==> src/rtl/m_logic_unit.sv <==
// Two-stage pipelined bitwise logic unit with valid/ready handshakes, an
// accumulator usable as operand B, and zero/all-ones/parity result flags.
module m_logic_unit #(
    parameter int WIDTH = 8
) (
    input  logic             i_clk,
    input  logic             i_rst_n,
    input  logic             i_valid,
    output logic             o_ready,
    input  logic [2:0]       i_op,
    input  logic [WIDTH-1:0] i_a,
    input  logic [WIDTH-1:0] i_b,
    input  logic             i_acc,
    input  logic             i_acc_clr,
    output logic             o_valid,
    input  logic             i_ready,
    output logic [WIDTH-1:0] o_result,
    output logic             o_zero,
    output logic             o_ones,
    output logic             o_parity
);

    typedef enum logic [2:0] {
        OP_AND  = 3'd0,
        OP_NAND = 3'd1,
        OP_OR   = 3'd2,
        OP_NOR  = 3'd3,
        OP_XOR  = 3'd4,
        OP_XNOR = 3'd5,
        OP_NOTA = 3'd6,
        OP_PASS = 3'd7
    } op_e;

    logic             s1_valid;
    logic             s2_valid;
    logic [WIDTH-1:0] s1_result;
    logic [WIDTH-1:0] acc;
    logic [WIDTH-1:0] opnd_b;
    logic [WIDTH-1:0] func_r;
    logic             accept;
    logic             s2_load;

    // S1 may always accept unless both stages hold data and S2 cannot drain.
    assign o_ready = !s1_valid || !s2_valid || i_ready;
    assign accept  = i_valid && o_ready;
    assign s2_load = s1_valid && (!s2_valid || i_ready);
    assign opnd_b  = i_acc ? acc : i_b;
    assign o_valid = s2_valid;

    always_comb begin
        // NOTE: default assignment first so no path leaves func_r unassigned (no latch).
        func_r = '0;
        case (op_e'(i_op))
            OP_AND:  func_r = i_a & opnd_b;
            OP_NAND: func_r = ~(i_a & opnd_b);
            OP_OR:   func_r = i_a | opnd_b;
            OP_NOR:  func_r = ~(i_a | opnd_b);
            OP_XOR:  func_r = i_a ^ opnd_b;
            OP_XNOR: func_r = ~(i_a ^ opnd_b);
            OP_NOTA: func_r = ~i_a;
            OP_PASS: func_r = i_a;
            default: func_r = '0;
        endcase
    end

    // Stage 1 and accumulator; the op of a clearing beat already saw the old acc.
    always_ff @(posedge i_clk or negedge i_rst_n) begin
        if (!i_rst_n) begin
            // NOTE: non-blocking assignments for all state so every register samples pre-edge values.
            s1_valid  <= 1'b0;
            s1_result <= '0;
            acc       <= '0;
        end else if (accept) begin
            s1_valid  <= 1'b1;
            s1_result <= func_r;
            acc       <= i_acc_clr ? '0 : func_r;
        end else if (s2_load) begin
            s1_valid  <= 1'b0;
        end
    end

    // Stage 2 holds result and flags stable while the consumer stalls.
    always_ff @(posedge i_clk or negedge i_rst_n) begin
        if (!i_rst_n) begin
            s2_valid <= 1'b0;
            o_result <= '0;
            o_zero   <= 1'b0;
            o_ones   <= 1'b0;
            o_parity <= 1'b0;
        end else if (s2_load) begin
            s2_valid <= 1'b1;
            o_result <= s1_result;
            o_zero   <= ~|s1_result;
            o_ones   <= &s1_result;
            o_parity <= ^s1_result;
        end else if (s2_valid && i_ready) begin
            s2_valid <= 1'b0;
        end
    end

endmodule

==> config.mk <==
export PLATFORM = asap7
export DESIGN_NAME = m_logic_unit
export DESIGN_NICKNAME = d
export VERILOG_FILES = /design/src/rtl/m_logic_unit.sv
export SDC_FILE = /design/constraint.sdc
export NUM_CORES = 1
export LEC_CHECK = 0
export ABC_AREA = 1
export BUFFER_PORTS_ARGS = -buffer_cell BUFx3_ASAP7_75t_R
export CORE_MARGIN = 2.5
export CORE_UTILIZATION = 55
export CORNER = BC
export DETAILED_ROUTE_END_ITERATION = 7
export GPL_TIMING_DRIVEN = 0
export HOLD_SLACK_MARGIN = 5.0
export PLACE_DENSITY = 0.82
export SYNTH_ARGS = -nofsm -noshare
export SYNTH_HDL_FRONTEND = slang
export SYNTH_SLANG_ARGS = --single-unit
export TNS_END_PERCENT = 50
==> constraint.sdc <==
# times in ps, capacitances in fF
create_clock -name i_clk -period 420 [get_ports i_clk]
set_input_delay 63 -clock i_clk [delete_from_list [all_inputs] [get_ports i_clk]]
set_output_delay 63 -clock i_clk [all_outputs]
set_load 1 [all_outputs]
==> impl_metrics.ini, run 1 <==
[floorplanning]
die_area_um2 = 185
rows = 31
fp.coreArea_um2 = 71.4
start_util = 0.572
die_x_um = 13.6
ios = 38
dieHeight_um = 13.6

[logic_synthesis]
yosys.area.top_type = DFFASRHQNx1
synth_warnings = 1
syn-mean-instance-area_um2 = 0.122
syn_area_um2 = 40.9
synth_seq_area_share = 0.269
synthCells = 336
synth.distinct_cells = 29
synthTopCellsByArea = DFFASRHQNx1 (27%), NOR2x1 (13%), NAND2x1 (12%)
yosysTopAreaCellShare = 0.269
yosys_register_bits = 29

[detailed_routing]
vias_per_cell = 5.98
drt-initial-drc-count = 53
ant_nets = 0
drc_errors = 0
vias = 2785
wl_per_cell_um = 1.65
firstDrtPassIters = 2
wl_um = 767

[clocking]
cts_resized = 0
cts_hold_buf = 0
clkLatencyLatePin_ps = 36
h-tree-depth = 2
clock_sinks = 29
cts_made_buffers = 5
cts_root_buf = BUFx2
post-cts-setup-buffer-count = 0
cts.clk_slew.worst_paths_ps = 19
cts_tree = built
cts.path.max_buffers = 2

[sta]
fin_crit_sh = 0.513
setup_ws_ps = 205
rsz0062_at_grt = no
final.min_clock_period_ps = 215
report.final.slew_viol_count = 0
fmax_mhz = 4640
finClkSkew_ps = 3.25
tightest_slew_ps = 62.6
slew_headroom = 0.804
finalHoldViolations = 0
setup-tns-final_ps = 0
setup_viol = 0

[setup_path]
path_max_fanout = 10
critPathCapture = o_ready
path_class = register to primary output
cp.required_ps = 357
max_stage_delay_ps = 52
path_buf_inv = 1
rr_worst_depth = 6
worstPathCellList = NOR2x1 -> NAND2x2 -> BUFx3
crit_family = flip-flops
slowest_stage = DFFASRHQNx1
worst_r2r_endpoint = acc[3]
cp.depth = 3
r2r-start = o_valid
cp-start-kind = register
arrival_ps = 152
endpoint_kind = primary output
startpoint = o_valid
rrSetupSlack_ps = 228

[grt]
grt.overflow.total = 0
grt_pass1_vias = 2803
grt_first_pass_wirelength_um = 1280
grt_use_total = 0.0528
grt_max_degree = 30

[cells_and_area]
fill_cells = 433
drive_above_1_share = 0.223
nNetsFinal = 428
n_antenna_cell = 0
synthToLayoutAreaGrowth_pct = 16.0

[worst_hold_path]
hp-class = input pin to register
min-delay-start = i_ready
min_path_cells = 2

[placement]
place_congestion = 0.533
pre_cts_ws_ps = 206
port_buffers = 32
dp_hpwl_um = 639

[power_and_ir_drop]
p_per_area_nw_per_um2 = 8290
p_leak_nw = 25.3
ir_drop_v = 0.00208

[flow_run]
cap_violations = 0

[status]
outcome = finished clean
-- metal layers --
layer  track usage  wire length (µm)  vias up  share of wire
M1               -                 -     1183              -
M5          0.0159                27        0          0.035
M2           0.110               299     1494           0.39
M7               0                 0        -              0
M6               0                 0        0              0
M4          0.0147                55       22          0.072
M3           0.113               384       86           0.50
-- synth_stat cells (all sizes together) --
cell and instances:
AND2 10, AND3 10, AND4 1, AND5 2
AO21 13, AOI21 32, BUF 16, DFFASRHQN 29
INV 33, NAND2 58, NAND3 8, NOR2 66
OA21 7, OAI21 41, OR3 2, TIEHI 1
XNOR2 2, XOR2 5
-- flip-flops by register name (all words and copies together) (netlist names) --
name and flops:
acc 8, o_result 8, s1_result 8, o_ones 1
o_parity 1, o_valid 1, o_zero 1, s1_valid 1
-- report_power, final --
group	total (mW)	leakage (nW)	switching [mW]	internal, mW
Clock	0.0659	0.462	0.0351	0.0308
Combinational	0.188	21.5	0.0944	0.0934
Sequential	0.139	3.38	0.0245	0.114
Total	0.393	25.3	0.154	0.239
-- worst reg2reg max path, stage by stage, from the launching register on --
cell and delay [ps]:
DFFASRHQNx1 52, NOR2x1 23, NAND2x2 23, AND2x4 26
BUFx4f 25, OAI21x1 19, OAI21x1 11
-- worst min path at each step --
stage                        to
floorplan               o_valid
finish                  o_valid
global route        o_result[7]
detailed placement      o_valid
CTS                     o_valid
global placement        o_valid
-- final cells by class --
cell class	instances	area, µm²	area share
Sequential cell	29	11.0	0.232
Tie cell	29	1.27	0.0268
Inverter	33	1.63	0.0345
Tap cell	62	1.81	0.0382
Multi-Input combinational cell	257	26.4	0.556
Timing Repair Buffer	32	2.80	0.0591
Clock buffer	7	0.612	0.0129
Clock inverter	1	0.0729	0.00154
Buffer	16	1.82	0.0385
-- kinds of logic (layout without fill, tap and decap cells) --
kind of cell,count (synthesis),after routing,synth area share
compound gates,93,93,0.254
simple gates,157,157,0.364
xor+xnor,7,7,0.0275
flops,29,29,0.269
other cells,1,29,0.00107
buf+inv,49,89,0.0846
-- cell usage in the layout, fill, tap and decap left out, types with 3 or more instances in the layout --
| master | Yosys | layout |
|---|---|---|
| BUFx6f | 5 | 5 |
| AO21x1 | 13 | 13 |
| TIEHIx1 | 1 | 29 |
| DFFASRHQNx1 | 29 | 29 |
| OAI21x1 | 41 | 41 |
| NOR2x1 | 63 | 63 |
| NOR2x2 | 3 | 3 |
| XOR2x2 | 5 | 5 |
| OA21x2 | 7 | 7 |
| INVx1 | 30 | 30 |
| AOI21x1 | 32 | 32 |
| NAND2x1 | 55 | 55 |
| BUFx3 | 4 | 36 |
| NAND3x1 | 8 | 8 |
| NAND2x2 | 3 | 3 |
| AND3x1 | 10 | 10 |
| AND2x2 | 8 | 8 |
| BUFx2 | 5 | 11 |
-- per-stage QoR --
stage | hold slack [ps] | util | cell area [µm²] | std cells | power, mW
floorplan | 39.6 | - | 42.1 | 364 | 0.291
global placement | 40.5 | 0.654 | 46.7 | 458 | 0.328
detailed placement | 41.4 | 0.654 | 46.7 | 458 | 0.331
CTS | 29.3 | 0.663 | 47.4 | 466 | 0.395
global route | 26.9 | 0.663 | 47.4 | 466 | 0.409
finish | 30.3 | 0.663 | 47.4 | 466 | 0.393
Power figures use the tool's default switching activity.
==> inputs of run 2 (changes only) <==
==> constraint.sdc (replaced) <==
# times in ps, capacitances in fF
create_clock -name i_clk -period 210 [get_ports i_clk]
set_input_delay 31.5 -clock i_clk [delete_from_list [all_inputs] [get_ports i_clk]]
set_output_delay 31.5 -clock i_clk [all_outputs]
set_load 1 [all_outputs]
==> impl_metrics.ini, run 2 (synthesized netlist as in run 1, its figures left out) <==
[grt]
grt_max_degree = 30
m2_usage = 0.111
grt_use_total = 0.0529
grt_first_pass_wirelength_um = 1280
busiest_layer = M3
gr-usage-m3 = 0.114
grt.overflow.total = 0
m4_usage = 0.0147
grt_pass1_vias = 2810

[setup_path]
endpoint_kind = register
cp-start-kind = register
path_class = register to register
arrival_ps = 215
cp.required_ps = 233
path_max_fanout = 10

[power_and_ir_drop]
ir_drop_v = 0.00415
p_per_area_nw_per_um2 = 16500
p_leak_nw = 25.4

[clocking]
clock_sinks = 29
cts.clk_slew.worst_paths_ps = 19
h-tree-depth = 2
cts_tree = built
cts.path.max_buffers = 2
cts_root_buf = BUFx2
cts_made_buffers = 5
cts_resized = 0
clkLatencyLatePin_ps = 36
post-cts-setup-buffer-count = 0
cts_hold_buf = 2

[detailed_routing]
vias_per_cell = 5.96
dr_wl_m4_um = 55
firstDrtPassIters = 2
drc_errors = 0
m3RoutedLength_um = 384
wl_per_cell_um = 1.63
wl_m2_um = 297
vias = 2790
drt-initial-drc-count = 51
ant_nets = 0
wl_um = 764

[flow_run]
cap_violations = 0

[sta]
setup-tns-final_ps = 0
finalHoldViolations = 0
final.min_clock_period_ps = 191
finClkSkew_ps = 3.24
fin_crit_sh = 0.912
fmax_mhz = 5220
slew_headroom = 0.804
setup_viol = 0
report.final.slew_viol_count = 0
rsz0062_at_grt = no
tightest_slew_ps = 62.6

[cells_and_area]
drive_above_1_share = 0.227
final_common_cell = NOR2x1
final_cell_mix = NOR2x1 (63), NAND2x1 (55), OAI21x1 (41)
n_antenna_cell = 0
stdcell_count = 468
synthToLayoutAreaGrowth_pct = 16.3
reg_top3 = acc x8, o_result x8, s1_result x8
fill_cells = 436
final_core_util = 0.665
nNetsFinal = 430

[placement]
dpl.cell_count = 458
dp_hpwl_um = 639
port_buffers = 32
place_congestion = 0.533

[floorplanning]
die_x_um = 13.6
fp.coreArea_um2 = 71.4
start_util = 0.572
dieHeight_um = 13.6
ios = 38
rows = 31
die_area_um2 = 185

[status]
outcome = finished clean

[worst_hold_path]
hp-class = input pin to register
[run 2: changes by cell type in the layout (fill, tap and decap cells not counted), sizes merged]
| cell | before | now |
|---|---|---|
| BUF | 55 | 57 |
[run 2: stage by stage]
| step | cell area (µm²) | power (mW) | hold WS (ps) | setup WS [ps] |
|---|---|---|---|---|
| floorplan | 42.1 | 0.583 | 14.6 | 37.1 |
| global placement | 46.7 | 0.655 | 39.0 | 24.6 |
| detailed placement | 46.7 | 0.661 | 39.3 | 22.2 |
| CTS | 47.5 | 0.791 | 9.40 | 19.8 |
| global route | 47.5 | 0.818 | 7.64 | 11.9 |
| finish | 47.5 | 0.786 | 10.2 | 18.6 |
[run 2: area by class of cell]
cell class                      count  area (µm²)  area share
Tap cell                           62        1.81      0.0380
Sequential cell                    29        11.0       0.231
Timing Repair Buffer               34        2.95      0.0620
Buffer                             16        1.82      0.0384
Tie cell                           29        1.27      0.0267
Multi-Input combinational cell    257        26.4       0.555
Inverter                           33        1.63      0.0344
Clock buffer                        7       0.612      0.0129
Clock inverter                      1      0.0729     0.00153
[run 2: report_power, final]
group	total, mW	switching (mW)	internal (mW)	leakage, nW
Combinational	0.376	0.189	0.187	21.6
Clock	0.132	0.0704	0.0617	0.462
Sequential	0.278	0.0488	0.229	3.38
[run 2: worst paths after layout]
| path | end | start | slack (ps) | depth (start not counted) |
|---|---|---|---|---|
| worst max-delay path | acc[3] | o_valid | 19 | 6 |
| worst min-delay path | o_valid | i_ready | 10 | 3 |
| worst max register to register | acc[3] | o_valid | 19 | 6 |
| worst min register to register | o_valid | s1_valid | 40 | 1 |
| max in group asynchronous | s1_result[4] | i_rst_n | 183 | 2 |
| min in group asynchronous | o_result[7] | i_rst_n | 11 | 2 |
[run 2: routing by layer]
| metal | vias to the layer above | share of wire |
|---|---|---|
| M1 | 1187 | - |
| M2 | 1499 | 0.39 |
| M3 | 82 | 0.50 |
| M4 | 22 | 0.072 |
| M5 | 0 | 0.035 |
| M6 | 0 | 0 |
| M7 | - | 0 |
[run 2: critical path: stages (launching register included)]
cell	delay, ps
DFFASRHQNx1	52
NOR2x1	23
NAND2x2	23
AND2x4	24
BUFx4f	23
OAI21x1	16
OAI21x1	11
==> inputs of run 3 (changes only) <==
--- a/config.mk
+++ b/config.mk
@@ -7,13 +7,16 @@
 export LEC_CHECK = 0
 export ABC_AREA = 1
 export BUFFER_PORTS_ARGS = -buffer_cell BUFx3_ASAP7_75t_R
+export CELL_PAD_IN_SITES_DETAIL_PLACEMENT = 0
+export CELL_PAD_IN_SITES_GLOBAL_PLACEMENT = 1
 export CORE_MARGIN = 2.5
-export CORE_UTILIZATION = 55
+export CORE_UTILIZATION = 47
 export CORNER = BC
 export DETAILED_ROUTE_END_ITERATION = 7
 export GPL_TIMING_DRIVEN = 0
 export HOLD_SLACK_MARGIN = 5.0
-export PLACE_DENSITY = 0.82
+export PLACE_DENSITY = 0.87
+export SETUP_SLACK_MARGIN = 30.0
 export SYNTH_ARGS = -nofsm -noshare
 export SYNTH_HDL_FRONTEND = slang
 export SYNTH_SLANG_ARGS = --single-unit
==> impl_metrics.ini, run 3 (synthesized netlist as in run 1, its figures left out) <==
[status]
outcome = finished clean

[floorplanning]
dieHeight_um = 14.3
ios = 38
die_area_um2 = 205
die_x_um = 14.3
start_util = 0.497
fp.coreArea_um2 = 82.3
rows = 33

[placement]
dp_hpwl_um = 676
place_congestion = 0.537
dpl.cell_count = 462
port_buffers = 32
place_area_um2 = 46.8

[cells_and_area]
n_antenna_cell = 0
final_cell_mix = NOR2x1 (63), NAND2x1 (55), OAI21x1 (41)
final_common_cell = NOR2x1
register_area_um2 = 11.0
multi_input_area_um2 = 26.4
reg_top3 = acc x8, o_result x8, s1_result x8
nNetsFinal = 434
final_area_um2 = 47.9
stdcell_count = 476
synthToLayoutAreaGrowth_pct = 17.3
drive_above_1_share = 0.234
fill_cells = 506

[clocking]
cts_tree = built
clkLatencyLatePin_ps = 36
clock_sinks = 29
cts_root_buf = BUFx2
h-tree-depth = 2
cts.path.max_buffers = 2
cts_made_buffers = 5
cts.clk_slew.worst_paths_ps = 20

[setup_path]
arrival_ps = 192
path_class = register to register
cp-start-kind = register
rrSetupSlack_ps = 42
rr_worst_depth = 4
worst_r2r_endpoint = o_parity
path_max_fanout = 5
cp.required_ps = 234
endpoint_kind = register
r2r-start = s1_result[7]

[grt]
grt_pass1_vias = 2834
grt_use_total = 0.0525
grt_first_pass_wirelength_um = 1430
grt.overflow.total = 0
grt_max_degree = 30

[detailed_routing]
wl_per_cell_um = 1.86
drc_errors = 0
ant_nets = 0
vias = 3026
drt-initial-drc-count = 54
vias_per_cell = 6.36
wl_um = 885
firstDrtPassIters = 4

[sta]
tightest_slew_ps = 71.7
fin_crit_sh = 0.799
hold_slack_ps = 8.53
setup-tns-final_ps = 0
fmax_mhz = 5960
finClkSkew_ps = 2.34
slew_headroom = 0.776
report.final.slew_viol_count = 0
final.min_clock_period_ps = 168
setup_viol = 0
finalHoldViolations = 0
rsz0062_at_grt = no

[power_and_ir_drop]
ir_drop_v = 0.00505
p_leak_nw = 25.6
p_per_area_nw_per_um2 = 16300
report.power.total_uw = 781

[flow_run]
cap_violations = 0

[worst_hold_path]
hp-class = input pin to asynchronous set/reset pin
## run 3: cell count changes in the layout (fill, tap and decap cells not counted)
| cell | change |
|---|---|
| BUFx2 | +2 |
| BUFx3 | +4 |
| BUFx4f | -1 |
| BUFx6f | +1 |
| BUFx8 | -1 |
| INVx3 | -1 |
## run 3: area by class of cell
cell class / count / share of cell area
tie: 29 / 0.0265
tap: 66 / 0.0402
buffer: 16 / 0.0386
sequential: 29 / 0.229
timing repair buffer: 38 / 0.0688
clock buffer: 8 / 0.0122
inverter: 33 / 0.0341
multi-input combinational: 257 / 0.550
## run 3: report_power, final
group / leakage (nW) / internal (mW) / switching [mW]
Clock: 0.348 / 0.0500 / 0.0697
Combinational: 21.9 / 0.191 / 0.194
Sequential: 3.38 / 0.229 / 0.0484
Total: 25.6 / 0.470 / 0.312
## run 3: how the worst max path moves through the flow
| stage | startpoint | endpoint | cells after the start | slack, ps |
|---|---|---|---|---|
| finish | s1_result[7] | o_parity | 4 | 42 |
| floorplan | o_valid | acc[2] | 6 | 37 |
| CTS | o_valid | acc[3] | 6 | 35 |
| global route | o_valid | acc[3] | 6 | 35 |
| detailed placement | o_valid | acc[3] | 6 | 23 |
| global placement | o_valid | acc[3] | 6 | 23 |
## run 3: critical path, cell delays in order (launching register included)
cell         delay [ps]
DFFASRHQNx1          61
XOR2x2               34
XNOR2x2              25
XOR2x2               23
AO21x1               13
## run 3: metrics by stage
stage / setup slack, ps / util
floorplan: 37.1 / -
global placement: 22.6 / 0.569
detailed placement: 22.7 / 0.569
CTS: 34.6 / 0.580
global route: 35.2 / 0.582
finish: 42.2 / 0.582
## run 3: timing repair
action / 4_1_cts / 5_1_grt
hold buffers: 2 / 0
setup buffers: 2 / 2
setup endpoints to repair: 5 / 2
hold endpoints to repair: 30 / 0
pin swaps: 1 / 1
gates resized for setup: 0 / 1
cloned: 0 / 0
## run 3: metal layers
metal | track usage | wire (µm)
M4 | 0.0163 | 64
M2 | 0.120 | 367
M3 | 0.104 | 425
M5 | 0.0139 | 26
M7 | 0 | 0
M6 | 0 | 0
